File: config.mk
export PLATFORM = asap7
export DESIGN_NAME = matmul_sequencer
export DESIGN_NICKNAME = d
export VERILOG_FILES = /design/src/rtl/matmul_pkg.sv /design/src/rtl/matmul_sequencer_mac.sv /design/src/rtl/matmul_sequencer.sv
export SDC_FILE = /design/constraint.sdc
export NUM_CORES = 1
export LEC_CHECK = 0
export BUFFER_PORTS_ARGS = -buffer_cell BUFx4_ASAP7_75t_R
export CAP_MARGIN = 20
export CORE_ASPECT_RATIO = 0.6
export CORE_UTILIZATION = 50
export CORNER = WC
export CTS_CLUSTER_SIZE = 12
export DETAILED_ROUTE_END_ITERATION = 8
export GPL_ROUTABILITY_DRIVEN = 0
export PLACE_DENSITY = 0.74
export SETUP_SLACK_MARGIN = 5.0
export SLEW_MARGIN = 30
export SYNTH_ARGS = -nofsm -noshare
export SYNTH_HDL_FRONTEND = slang
export SYNTH_SLANG_ARGS = --single-unit
File: constraint.sdc
# times in ps, capacitances in fF
create_clock -name clk -period 1126 [get_ports clk]
set_clock_uncertainty 20 [all_clocks]
set_input_delay 112.6 -clock clk [delete_from_list [all_inputs] [get_ports clk]]
set_output_delay 112.6 -clock clk [all_outputs]
set_load 3 [all_outputs]
File: src/rtl/matmul_pkg.sv
// Shared types and constants for the matrix-multiply sequencer and its MAC.
package matmul_pkg;

    localparam int MM_N  = 2;
    localparam int MM_EW = 4;
    localparam int MM_OW = 8;

    // Wide enough to hold N products of two EW-bit operands without overflow
    localparam int ACCW = 2 * MM_EW + $clog2(MM_N);

    typedef logic [MM_EW-1:0] elem_t;
    typedef logic [ACCW-1:0]  acc_t;

    typedef enum logic [1:0] {
        IDLE,
        LOAD,
        COMPUTE,
        DRAIN
    } state_t;

    // Counter width helper: at least one bit even for a dimension of 1
    function automatic int clog2_min1(input int v);
        return (v > 1) ? $clog2(v) : 1;
    endfunction

endpackage

File: src/rtl/matmul_sequencer_mac.sv
// Registered multiply-accumulate; o_sum is the value the accumulator takes on
// the next enabled edge, so the caller can store a finished dot product directly.
module matmul_mac #(
    parameter int EW   = 4,
    parameter int ACCW = 9
) (
    input  logic            clk,
    input  logic            rst,
    input  logic            i_en,
    input  logic            i_clear,
    input  logic [EW-1:0]   i_a,
    input  logic [EW-1:0]   i_b,
    output logic [ACCW-1:0] o_sum
);

    logic [ACCW-1:0]   r_acc;
    logic [2*EW-1:0]   w_prod;

    assign w_prod = (2*EW)'(i_a) * (2*EW)'(i_b);
    assign o_sum  = (i_clear ? '0 : r_acc) + ACCW'(w_prod);

    always_ff @(posedge clk) begin
        if (rst) begin
            r_acc <= '0;
        end else if (i_en) begin
            r_acc <= o_sum;
        end
    end

endmodule

File: src/rtl/matmul_sequencer.sv
// Load/compute/drain controller time-sharing one MAC over all N^3 products.
// Define MATMUL_SAT_EN to saturate c_out at 2^OW-1 instead of wrapping.
module matmul_sequencer
    import matmul_pkg::*;
#(
    parameter int N  = MM_N,
    parameter int EW = MM_EW,
    parameter int OW = MM_OW
) (
    input  logic          clk,
    input  logic          rst,
    input  logic          ena,
    input  logic          in_valid,
    input  logic [EW-1:0] a_in,
    input  logic [EW-1:0] b_in,
    input  logic          out_ready,
    output logic [OW-1:0] c_out,
    output logic          c_valid,
    output logic          c_last,
    output logic          busy,
    output logic          done
);

    localparam int ACC_W = 2 * EW + $clog2(N);
    localparam int NN    = N * N;
    localparam int IW    = clog2_min1(N);
    localparam int LW    = clog2_min1(NN);
    localparam logic [IW-1:0] LAST_I = IW'(N - 1);
    localparam logic [LW-1:0] LAST_L = LW'(NN - 1);

    state_t             r_state;
    logic [LW-1:0]      r_load_idx;
    logic [LW-1:0]      r_out_idx;
    logic [IW-1:0]      r_i;
    logic [IW-1:0]      r_j;
    logic [IW-1:0]      r_k;
    logic [EW-1:0]      r_a [NN];
    logic [EW-1:0]      r_b [NN];
    logic [ACC_W-1:0]   r_c [NN];
    logic               r_done;

    logic [LW-1:0]      w_a_idx;
    logic [LW-1:0]      w_b_idx;
    logic [LW-1:0]      w_c_idx;
    logic               w_mac_en;
    logic               w_mac_clr;
    logic [ACC_W-1:0]   w_mac_sum;
    logic [OW-1:0]      w_c_map [NN];

    assign w_a_idx   = LW'(int'(r_i) * N + int'(r_k));
    assign w_b_idx   = LW'(int'(r_k) * N + int'(r_j));
    assign w_c_idx   = LW'(int'(r_i) * N + int'(r_j));
    assign w_mac_en  = ena && (r_state == COMPUTE);
    assign w_mac_clr = (r_k == '0);

    matmul_mac #(
        .EW   (EW),
        .ACCW (ACC_W)
    ) u_mac (
        .clk     (clk),
        .rst     (rst),
        .i_en    (w_mac_en),
        .i_clear (w_mac_clr),
        .i_a     (r_a[w_a_idx]),
        .i_b     (r_b[w_b_idx]),
        .o_sum   (w_mac_sum)
    );

    always_ff @(posedge clk) begin
        if (rst) begin
            r_state    <= IDLE;
            r_load_idx <= '0;
            r_out_idx  <= '0;
            r_i        <= '0;
            r_j        <= '0;
            r_k        <= '0;
            r_done     <= 1'b0;
            for (int n = 0; n < NN; n++) begin
                r_a[n] <= '0;
                r_b[n] <= '0;
                r_c[n] <= '0;
            end
        end else if (ena) begin
            r_done <= 1'b0;
            case (r_state)
                IDLE: begin
                    if (in_valid) begin
                        r_a[0] <= a_in;
                        r_b[0] <= b_in;
                        if (NN == 1) begin
                            r_state <= COMPUTE;
                        end else begin
                            r_load_idx <= LW'(1);
                            r_state    <= LOAD;
                        end
                    end
                end
                LOAD: begin
                    if (in_valid) begin
                        r_a[r_load_idx] <= a_in;
                        r_b[r_load_idx] <= b_in;
                        if (r_load_idx == LAST_L) begin
                            r_load_idx <= '0;
                            r_state    <= COMPUTE;
                        end else begin
                            r_load_idx <= r_load_idx + 1'b1;
                        end
                    end
                end
                COMPUTE: begin
                    // k innermost; the dot product completes on the k==N-1 cycle
                    if (r_k == LAST_I) begin
                        r_c[w_c_idx] <= w_mac_sum;
                        r_k          <= '0;
                        if (r_j == LAST_I) begin
                            r_j <= '0;
                            if (r_i == LAST_I) begin
                                r_i       <= '0;
                                r_out_idx <= '0;
                                r_state   <= DRAIN;
                            end else begin
                                r_i <= r_i + 1'b1;
                            end
                        end else begin
                            r_j <= r_j + 1'b1;
                        end
                    end else begin
                        r_k <= r_k + 1'b1;
                    end
                end
                DRAIN: begin
                    if (out_ready) begin
                        if (r_out_idx == LAST_L) begin
                            r_out_idx <= '0;
                            r_state   <= IDLE;
                            r_done    <= 1'b1;
                        end else begin
                            r_out_idx <= r_out_idx + 1'b1;
                        end
                    end
                end
                default: r_state <= IDLE;
            endcase
        end
    end

    // Map each full-width C entry to the OW-bit output format
    for (genvar gi = 0; gi < NN; gi++) begin : g_map
        if (ACC_W > OW) begin : g_narrow
`ifdef MATMUL_SAT_EN
            localparam logic [ACC_W-1:0] SAT_MAX = ACC_W'({OW{1'b1}});
            assign w_c_map[gi] = (r_c[gi] > SAT_MAX) ? {OW{1'b1}} : r_c[gi][OW-1:0];
`else
            logic w_unused_hi;
            assign w_unused_hi = ^r_c[gi][ACC_W-1:OW];
            assign w_c_map[gi] = r_c[gi][OW-1:0];
`endif
        end else begin : g_wide
            assign w_c_map[gi] = OW'(r_c[gi]);
        end
    end

    assign c_valid = (r_state == DRAIN);
    assign c_last  = c_valid && (r_out_idx == LAST_L);
    assign c_out   = c_valid ? w_c_map[r_out_idx] : '0;
    assign busy    = (r_state != IDLE);
    assign done    = r_done;

endmodule

# [Yosys cells after proc, flatten, opt, wreduce, memory -nomap -nowiden]
# Memories as Yosys holds them, arrays and structs flattened.
# Cells that the tools add are included.
[word_totals] inputBits=13 output_inout_bits=12 reg_bits=19 mem_count=3 elab_cells=109 ram_bits=68
[memory_table] memory="r_c" words=4 width=9 read_ports=4 rd_clocked_by_memory_dff=0 wr=4 line="matmul_sequencer.sv:39" rtl="logic [ACC_W-1:0] r_c [NN];"
[memory_table] memory="r_a" words=4 width=4 read_ports=1 rd_clocked_by_memory_dff=0 wr=4 line="matmul_sequencer.sv:37" rtl="logic [EW-1:0] r_a [NN];"
[memory_table] memory="r_b" words=4 width=4 read_ports=1 rd_clocked_by_memory_dff=0 wr=4 line="matmul_sequencer.sv:38" rtl="logic [EW-1:0] r_b [NN];"
[classes] bitwise=3 n_eq_ne=13 reduce_logical=15 mul=1 n_addsub=9 n_lt_le_gt_ge=1 n_mux=56
[op_table] operator="2-bit 2-to-1 mux" n=18
[op_table] operator="1-bit 2-to-1 mux" n=25
[op_table] operator="8-bit 2-to-1 mux" n=3
[op_table] operator="9-bit 2-to-1 mux" n=2
[op_table] operator="8-bit binary-select mux with 2-bit select" n=1
[op_table] operator="4-bit 2-to-1 mux" n=4
[op_table] operator="2-bit != test (second input constant)" n=7
[op_table] operator="9-bit by 8-bit adder with 9-bit output" n=1
[op_table] operator="9-bit AND reduction" n=1
[op_table] operator="9-bit OR reduction" n=1
[op_table] operator="2-bit == test (second input constant)" n=4
[op_table] operator="4-bit by 4-bit multiplier with 8-bit output" n=1
[op_table] operator="2-bit case mux with 2 select lines" n=2
[op_table] operator="2-bit case mux with 4 select lines" n=1
[op_table] operator="4-bit AND reduction" n=2
[op_table] operator="4-bit OR reduction" n=2
[op_table] operator="2-bit by 1-bit adder with 2-bit output" n=3
[op_table] operator="6-bit AND reduction" n=1
[op_table] operator="2-bit nonzero test" n=3
[op_table] operator="2-bit by 1-bit adder with 2-bit output (second input constant)" n=2
[op_table] operator="1-bit adder (second input constant)" n=3
[op_table] operator="3-bit >= comparator (second input constant)" n=1
[op_table] operator="2-bit inverter with 3-bit output" n=1
[op_table] operator="3-bit AND reduction" n=1
[op_table] operator="other kinds (6)" n=8

# [Logic depth before layout (Yosys ltp)]
# Gate-level depths: netlist of the first run.
[depth] ltp_word=7 mapped_depth=19 depth_no_buf=16

# [Modules after synthesis]
# Synthesis of the first run repeated with hierarchy kept, for this count alone.
[unflattened] cells_unflattened=589 hier_area_um2=74.562
[by_module_without_submodules] module="matmul_sequencer" instances=1 cells_per_inst=447 area_each_um2=57.401
[by_module_without_submodules] module="matmul_mac" instances=1 cells_per_inst=142 area_each_um2=17.161

# [Least setup slack after synthesis of the first run]
# OpenSTA, ideal clock, no wires.
[synth_timing] kind="register -> register" from="reg r_j" to="reg u_mac.r_acc[6]" arrival_ps=920.7 required_time_ps=1078.4 setup_slack_ps=157.7 period_less_slack_ps=968.3 n_path_buf=2 path_stages_with_launch=19 setup_time_ps=27.6 path_cell_list="DFFHQNx1 -> BUFx6f -> AND2x2 -> AO211x2 -> NAND2x1 -> NAND2x1 -> XOR2x2 -> XNOR2x2 -> FAx1 -> INVx1 -> FAx1 -> INVx1 -> FAx1 -> MAJx2 -> MAJx2 -> XNOR2x2 -> NAND2x1 -> OA211x2 -> BUFx2"
[synth_between] elab_chain_len=4
[synth_rtl] item="from (decl)" line="matmul_sequencer.sv:35" rtl="logic [IW-1:0] r_j;"
[synth_rtl] item="from (signal assigned)" line="matmul_sequencer.sv:125" rtl="r_j <= r_j + 1'b1;"
[synth_rtl] item="2-bit by 1-bit adder with 2-bit output" line="matmul_sequencer.sv:51" rtl="assign w_b_idx = LW'(int'(r_k) * N + int'(r_j));"
[synth_rtl] item="memory read 4 x 4 bit"
[synth_rtl] item="4-bit by 4-bit multiplier with 8-bit output" line="matmul_sequencer_mac.sv:19" rtl="assign w_prod = (2*EW)'(i_a) * (2*EW)'(i_b);"
[synth_rtl] item="9-bit by 8-bit adder with 9-bit output" line="matmul_sequencer_mac.sv:20" rtl="assign o_sum = (i_clear ? '0 : r_acc) + ACCW'(w_prod);"
[synth_rtl] item="to (signal assigned)" line="matmul_sequencer_mac.sv:26" rtl="r_acc <= o_sum;"
[synth_rtl] item="to (decl)" line="matmul_sequencer_mac.sv:16" rtl="logic [ACCW-1:0] r_acc;"
# No other way between the ends.
# A chain may end at the register's enable or synchronous reset.

# [Worst setup path in the final report of the first run]
[layout_timing] from="reg r_i" to="reg u_mac.r_acc[6]"
[layout_between] elab_chain_len=4
[layout_rtl] item="from (decl)" line="matmul_sequencer.sv:34" rtl="logic [IW-1:0] r_i;"
[layout_rtl] item="from (signal assigned)" line="matmul_sequencer.sv:122" rtl="r_i <= r_i + 1'b1;"
[layout_rtl] item="2-bit by 1-bit adder with 2-bit output" line="matmul_sequencer.sv:50" rtl="assign w_a_idx = LW'(int'(r_i) * N + int'(r_k));"
[layout_rtl] item="memory read 4 x 4 bit"
[layout_rtl] item="4-bit by 4-bit multiplier with 8-bit output" line="matmul_sequencer_mac.sv:19"
[layout_rtl] item="9-bit by 8-bit adder with 9-bit output" line="matmul_sequencer_mac.sv:20"
# No other way between the ends.

==> results of run 1 <==
-- kinds of logic after synthesis --
logic type	count (synthesis)	synth area share [%]
AOI/OAI and AO/OA	172	29.84
xor gates and xnor gates	20	4.320
adders and majority gates	14	3.358
buffers and inverters	103	8.836
DFF	82	32.20
and+or+nand+nor	177	21.44
-- worst max-delay path, stage by stage, from the launching register on --
cell	delay (ps)
DFFHQNx1_ASAP7_75t_R	158
INVx2_ASAP7_75t_R	76
AO211x2_ASAP7_75t_R	51
NAND2x1_ASAP7_75t_R	39
NAND2x1_ASAP7_75t_R	31
XOR2x2_ASAP7_75t_R	56
XNOR2x2_ASAP7_75t_R	57
FAx1_ASAP7_75t_R	52
INVx1_ASAP7_75t_R	30
FAx1_ASAP7_75t_R	141
INVx1_ASAP7_75t_R	32
FAx1_ASAP7_75t_R	45
MAJx2_ASAP7_75t_R	58
MAJx2_ASAP7_75t_R	45
XNOR2x2_ASAP7_75t_R	57
NAND2x1_ASAP7_75t_R	21
OA211x2_ASAP7_75t_R	43
-- power by group through the flow --
stage / clock network (mW) / registers [mW] / logic [mW]
final: 0.0482 / 0.0697 / 0.0119
after global routing: 0.0505 / 0.0697 / 0.0124
after CTS: 0.0485 / 0.0697 / 0.0119
after detailed placement: 0 / 0.0726 / 0.0118
after global placement: 0 / 0.0726 / 0.0117
after floorplan: 0 / 0.0721 / 0.0106
-- registers in the layout, summed over array words and instances (netlist names) --
register / flops
r_i: 1
r_load_idx: 2
u_mac.r_acc: 8
r_j: 1
r_a: 16
r_k: 1
r_state: 2
r_out_idx: 2
r_c: 32
done: 1
r_b: 16
-- final cells by class --
type                            count  area share, %
Clock buffer                       13          2.139
Clock inverter                      3         0.6943
Inverter                           58          3.490
Multi-Input combinational cell    383          56.35
Sequential cell                    82          30.83
Tap cell                           68          2.552
Timing Repair Buffer               32          3.941
-- stage by stage --
step / area [um2] / total power [mW] / setup WS, ps
2_1_floorplan: 74.26 / 0.08275 / 157.7
3_3_place_gp: 75.31 / 0.08427 / 112.9
3_5_place_dp: 75.50 / 0.08444 / 100.0
4_1_cts: 77.70 / 0.1300 / 94.22
5_1_grt: 77.70 / 0.1327 / 52.07
6_report: 77.70 / 0.1297 / 88.66
-- synth_stat cells, drive strengths merged, types with 8 or more instances --
master | number | share of area [%]
DFFHQN | 82 | 32
XNOR2 | 16 | 3.5
BUF | 45 | 5.2
INV | 58 | 3.7
OA21 | 33 | 4.5
NAND2 | 45 | 5.4
OR2 | 8 | 0.94
OA211 | 31 | 4.9
NOR2 | 34 | 4.0
AND3 | 24 | 2.8
OAI21 | 30 | 4.7
FA | 9 | 2.5
OAI22 | 12 | 2.4
AO211 | 13 | 4.1
AO21 | 20 | 2.4
AND2 | 30 | 3.5
AO22 | 11 | 2.0
OR3 | 22 | 2.6
-- worst paths after layout --
path                  start              to  cells after the start
setup reg to reg        r_i  u_mac.r_acc[6]                     16
hold / removal      b_in[3]       r_b[3][3]                      2
hold reg to reg   r_c[3][4]       r_c[3][4]                      1
setup / recovery        r_i  u_mac.r_acc[6]                     16
-- metal layers --
| metal | track usage [%] | vias to the layer above |
|---|---|---|
| M7 | 0 | - |
| M2 | 23.25 | 2809 |
| M1 | - | 1919 |
| M5 | 1.562 | 0 |
| M4 | 3.286 | 22 |
| M3 | 14.37 | 288 |
| M6 | 0 | 0 |
==> key figures, run 1 <==
CTS
  – Clock buffers created by TritonCTS: 9
  – CTS Root Cell: BUFx4_ASAP7_75t_R
  – Later-pin clock latency in the skew report: 95 ps
  – H-Tree Level Count: 3
  – Count of hold buffers inserted by post-cts repair: 0
  – # Post-CTS Setup Buffers: 0
  – TritonCTS clock tree: built
  – TritonCTS Sinks: 82
  – Total of cells resized after clock tree synthesis: 0
  – Clock transition at the registers of the reported paths: 43 ps
  – Deepest clock path buffer count: 2

Floorplanning
  – Die H: 11.44 um
  – Effective utilization at floorplan: 51.65%
  – Die outline area: 202.8 um2
  – Horizontal die dimension: 17.73 um
  – Number of rows created at floorplan: 34
  – Ports: 25
  – Core box area: 143.8 um2

STA
  – Setup repair after global routing missed its margin: false
  – Final count of negative-setup-slack endpoints: 0
  – Final count of hold timing violations: 0
  – Period utilisation layout: 92.13%
  – Max Clock Freq: 0.9640 GHz
  – Headroom to the max-slew limit: 37.26%
  – Fin crit period: 1037 ps
  – Sum of negative setup slack: 0 ps
  – Worst hold slack across all endpoints: 38.52 ps
  – Slew at the pin closest to its max-slew limit: 200.8 ps
  – Max Slew Vio Count: 0

Detailed routing
  – Detailed-router iteration count before antenna repair: 4
  – Wire length the detailed router placed on M2: 628 um
  – Detailed-route vias per instance: 7.884
  – Sum of M3 wire segment lengths after detailed routing: 604 um
  – Vias after detailed routing: 5038
  – Total wirelength of the detailed-routed design: 1430 um
  – Post-detailed-route count of antenna-violating nets: 0
  – First DRT Iteration DRCs: 60
  – Wire per inst: 2.238 um
  – Post-detailed-route DRC marker count: 0
  – Highest metal layer with signal wires: M5
  – M4 wire length: 177 um

Yosys
  – Register bit count reported by yosys: 82
  – Post-synthesis instance area: 74.26 um2
  – Average size of a mapped cell: 0.1307 um2
  – Portion of the post-synthesis area used by sequential elements: 32.20%
  – Top_reg_cell synth: DFFHQNx1_ASAP7_75t_R
  – Total nets after synthesis: 590
  – Share of flip-flops with an asynchronous set or reset after synthesis: 0%
  – Unique cell type count in the Yosys netlist: 40
  – Total number of yosys warnings: 1
  – Number of instances in the synthesized netlist: 568

Hold path
  – Path type of the worst min-delay path: input port to flip-flop

Place
  – DPL Wire Length: 1056 um
  – Number of port buffers: 24
  – Cell Count Post-Placement: 623

Critical path
  – Arr. time, crit path: 1091 ps
  – Peak fanout along the critical path: 14
  – Critical Path End Type: flip-flop
  – Critical Path Start Type: flip-flop
  – Kind of critical path: flip-flop to flip-flop
  – Required time worst endpoint: 1179 ps
  – Setup slack of the most critical reg-to-reg path: 89 ps

Final layout
  – Commonest non-fill, non-tap cells in the layout: DFFHQNx1_ASAP7_75t_R (80), INVx1_ASAP7_75t_R (54), NAND2x1_ASAP7_75t_R (44)
  – Footprint of the multi-input gates: 43.78 um2
  – Growth of design area from synthesis to finish: 4.634%
  – Leading cell type in the layout, fill and taps excluded: DFFHQNx1_ASAP7_75t_R
  – Final core occ: 54.05%
  – Footprint of the flip-flops and latches: 23.95 um2
  – Ratio of cells with drive above 1 in the final layout: 36.43%
  – Count of non-filler cells in the finished layout: 639
  – Layout Nets: 588
  – Number of inserted diodes: 0
  – Total of fill cells in the finished design: 680

Pwr
  – Combinational Power Share: 9.2%
  – Lkg Pwr: 1074 nW
  – Cell Int Power: 96.11 uW
  – Maximum VDD drop: 543.3 uV
  – Part of the total power dissipated in sequential elements: 53.7%
  – Part of the power in the clock network: 37.1%
  – P_sw: 32.54 uW
  – Ratio of total power to cell area: 1670 mW/mm2
  – Switching part of the total: 25.09%

GRT
  – Aggregate global routing overflow: 0
  – Maximum number of pins on one net before global-route repair: 50
  – Wire length of the first global-routing pass: 2298 um
  – Vias in the first global route: 4620
  – Overall Global Routing Usage: 8.643%

Status
  – Outcome: finished, final reports clean

Flow run
  – # Max-Cap Violations: 0
(Power assumes the default switching activity.)
==> run 2: changes to the inputs <==
GPL_TIMING_DRIVEN = 0   (was not set)
==> run 2 against run 1 <==
Against the previous run:
- sequential share of layout area decreased by 1.6 points
- sequential power fell by 0.7%
- power up 5.8%
- register-to-register slack worse by 27 ps
- critical path type unchanged
- largest cell class unchanged
==> key figures, run 2 (synthesis gave the netlist of run 1 again) <==
STA
  – Max Clock Freq: 0.9392 GHz (was 0.9640 GHz)
  – Fin crit period: 1065 ps (was 1037 ps)
  – Period utilisation layout: 94.56% (was 92.13%)
  – Setup repair after global routing missed its margin: false (unchanged)
  – Final count of hold timing violations: 0 (unchanged)
  – Final count of negative-setup-slack endpoints: 0 (unchanged)
  – Max Slew Vio Count: 0 (unchanged)
  – Headroom to the max-slew limit: 35.04% (was 37.26%)
  – Slew at the pin closest to its max-slew limit: 207.9 ps (was 200.8 ps)
  – Sum of negative setup slack: 0 ps (unchanged)

GRT
  – Vias in the first global route: 4705 (was 4620)
  – Overall Global Routing Usage: 9.043% (was 8.643%)
  – Aggregate global routing overflow: 0 (unchanged)
  – Maximum number of pins on one net before global-route repair: 16 (was 50)
  – Wire length of the first global-routing pass: 2375 um (was 2298 um)

Detailed routing
  – Post-detailed-route DRC marker count: 0 (unchanged)
  – Total wirelength of the detailed-routed design: 1509 um (was 1430 um)
  – Detailed-route vias per instance: 7.625 (was 7.884)
  – Post-detailed-route count of antenna-violating nets: 0 (unchanged)
  – Detailed-router iteration count before antenna repair: 4 (unchanged)
  – Wire per inst: 2.219 um (was 2.238 um)
  – First DRT Iteration DRCs: 53 (was 60)
  – Vias after detailed routing: 5185 (was 5038)

CTS
  – Total of cells resized after clock tree synthesis: 0 (unchanged)
  – Clock transition at the registers of the reported paths: 43 ps (about the same)
  – Count of hold buffers inserted by post-cts repair: 0 (unchanged)
  – Clock buffers created by TritonCTS: 9 (unchanged)
  – CTS Root Cell: BUFx4_ASAP7_75t_R (unchanged)
  – Deepest clock path buffer count: 2 (unchanged)
  – TritonCTS clock tree: built (unchanged)
  – Later-pin clock latency in the skew report: 97 ps (was 95 ps)
  – # Post-CTS Setup Buffers: 0 (unchanged)
  – H-Tree Level Count: 3 (unchanged)
  – TritonCTS Sinks: 82 (unchanged)

Final layout
  – Commonest non-fill, non-tap cells in the layout: DFFHQNx1_ASAP7_75t_R (82), INVx1_ASAP7_75t_R (54), NAND2x1_ASAP7_75t_R (44) (was DFFHQNx1_ASAP7_75t_R (80), INVx1_ASAP7_75t_R (54), NAND2x1_ASAP7_75t_R (44))
  – Final core occ: 56.83% (was 54.05%)
  – Biggest regs: r_c (32), r_a (16), r_b (16) (unchanged)
  – Ratio of cells with drive above 1 in the final layout: 40.36% (was 36.43%)
  – Growth of design area from synthesis to finish: 10.01% (was 4.634%)
  – Number of inserted diodes: 0 (unchanged)
  – Layout Nets: 629 (was 588)
  – Leading cell type in the layout, fill and taps excluded: DFFHQNx1_ASAP7_75t_R (unchanged)
  – Flip-flop count of the largest register, all copies and words added: 32 (unchanged)
  – Total of fill cells in the finished design: 724 (was 680)
  – Register name with the most flops: r_c (unchanged)

Floorplanning
  – Die outline area: 202.8 um2 (unchanged)
  – Effective utilization at floorplan: 51.65% (unchanged)
  – Horizontal die dimension: 17.73 um (unchanged)
  – Die H: 11.44 um (unchanged)
  – Ports: 25 (unchanged)
  – Number of rows created at floorplan: 34 (unchanged)
  – Core box area: 143.8 um2 (unchanged)

Critical path
  – Critical Path End Type: flip-flop (unchanged)
  – Buf/Inv on CP: 5 (was 3)
  – Setup slack of the most critical reg-to-reg path: 61 ps (was 89 ps)
  – Kind of critical path: flip-flop to flip-flop (unchanged)
  – Peak fanout along the critical path: 10 (was 14)
  – Crit Reg-Reg Startpoint: r_j (was r_i)
  – Required time worst endpoint: 1199 ps (was 1179 ps)
  – Slowest stage cell, crit path: FAx1_ASAP7_75t_R (was DFFHQNx1_ASAP7_75t_R)
  – Arr. time, crit path: 1138 ps (was 1091 ps)
  – Worst Setup EP: u_mac.r_acc[6] (unchanged)
  – Critical path depth: 18 (was 16)
  – Critical Path Start Type: flip-flop (unchanged)
  – Slowest Stage Delay on Critical Path: 145 ps (was 158 ps)
  – Critical path cell sequence: BUFx6f, INVx2, AO211x2, NAND2x1, NAND2x1, XOR2x2, XNOR2x2, FAx1, INVx1, FAx1, INVx1, FAx1, MAJx2, MAJx2, XNOR2x2, NAND2x1, OA211x2, BUFx2 (was INVx2, AO211x2, NAND2x1, NAND2x1, XOR2x2, XNOR2x2, FAx1, INVx1, FAx1, INVx1, FAx1, MAJx2, MAJx2, XNOR2x2, NAND2x1, OA211x2)
  – Launch point of the critical path: r_j (was r_i)
  – Cell family with the largest share of critical-path delay: adder cells (unchanged)
  – Worst reg2reg path depth: 18 (was 16)
  – Endpoint of the worst-slack reg-to-reg timing path: u_mac.r_acc[6] (unchanged)

Pwr
  – Switching part of the total: 24.81% (was 25.09%)
  – Ratio of total power to cell area: 1680 mW/mm2 (was 1670 mW/mm2)
  – P_sw: 34.04 uW (was 32.54 uW)
  – Maximum VDD drop: 704.4 uV (was 543.3 uV)
  – Part of the power in the clock network: 39.6% (was 37.1%)
  – Part of the total power dissipated in sequential elements: 50.4% (was 53.7%)
  – Combinational Power Share: 10.0% (was 9.2%)
  – Lkg Pwr: 1168 nW (was 1074 nW)
  – Cell Int Power: 102.0 uW (was 96.11 uW)
  – Overall power consumption: 137.2 uW (was 129.7 uW)

Place
  – Number of port buffers: 24 (unchanged)
  – DPL Wire Length: 1183 um (was 1056 um)

Hold path
  – Path type of the worst min-delay path: input port to flip-flop (unchanged)

Status
  – Outcome: finished, final reports clean (unchanged)

Flow run
  – # Max-Cap Violations: 0 (unchanged)
run 2: routing by layer:
| metal | share of wire, % | GRT usage, % | wire length, um | up-vias |
|---|---|---|---|---|
| M5 | 1.3 | 1.602 | 20 | 0 |
| M1 | - | - | - | 2001 |
| M6 | 0 | 0 | 0 | 0 |
| M2 | 46 | 25.27 | 692 | 2855 |
| M7 | 0 | 0 | 0 | - |
| M4 | 10 | 2.185 | 155 | 29 |
| M3 | 42 | 15.24 | 639 | 300 |
run 2: worst min-delay path by stage:
stage,from,endpoint,slack [ps],cells after the start
floorplan,r_c[3][0],r_c[3][0],56,1
global placement,r_c[3][5],r_c[3][5],58,1
detailed placement,r_c[3][3],r_c[3][3],58,1
CTS,b_in[2],r_b[3][2],34,2
global route,b_in[2],r_b[3][2],33,2
finish,b_in[2],r_b[3][2],37,2
run 2: cell type report:
class                   count  area (um2)  share of cell area [%]
clock buffers              12       1.866                   2.284
flip-flops and latches     82       23.91                   29.27
repair buffers             28       2.741                   3.355
well taps                  68       1.983                   2.427
multi-input cells         383       43.78                   53.60
plain buffers              45       3.849                   4.712
inverters                  58       2.712                   3.320
clock inverters             4      0.8456                   1.035
run 2: power by group through the flow:
stage | sequential [mW] | combinational [mW] | clock, mW
final | 0.0692 | 0.0137 | 0.0543
after global routing | 0.0693 | 0.0143 | 0.0568
after CTS | 0.0692 | 0.0137 | 0.0548
after detailed placement | 0.0722 | 0.0136 | 0
after global placement | 0.0722 | 0.0134 | 0
after floorplan | 0.0721 | 0.0106 | 0
run 2: per-stage QoR:
stage / worst slack, ps / instances / cell area (um2) / hold slack (ps)
2_1_floorplan: 157.7 / 568 / 74.26 / 55.79
3_3_place_gp: 81.53 / 660 / 78.69 / 57.70
3_5_place_dp: 73.67 / 664 / 78.98 / 57.81
4_1_cts: 62.87 / 680 / 81.69 / 34.48
5_1_grt: 34.14 / 680 / 81.69 / 32.52
6_report: 61.30 / 680 / 81.69 / 36.84
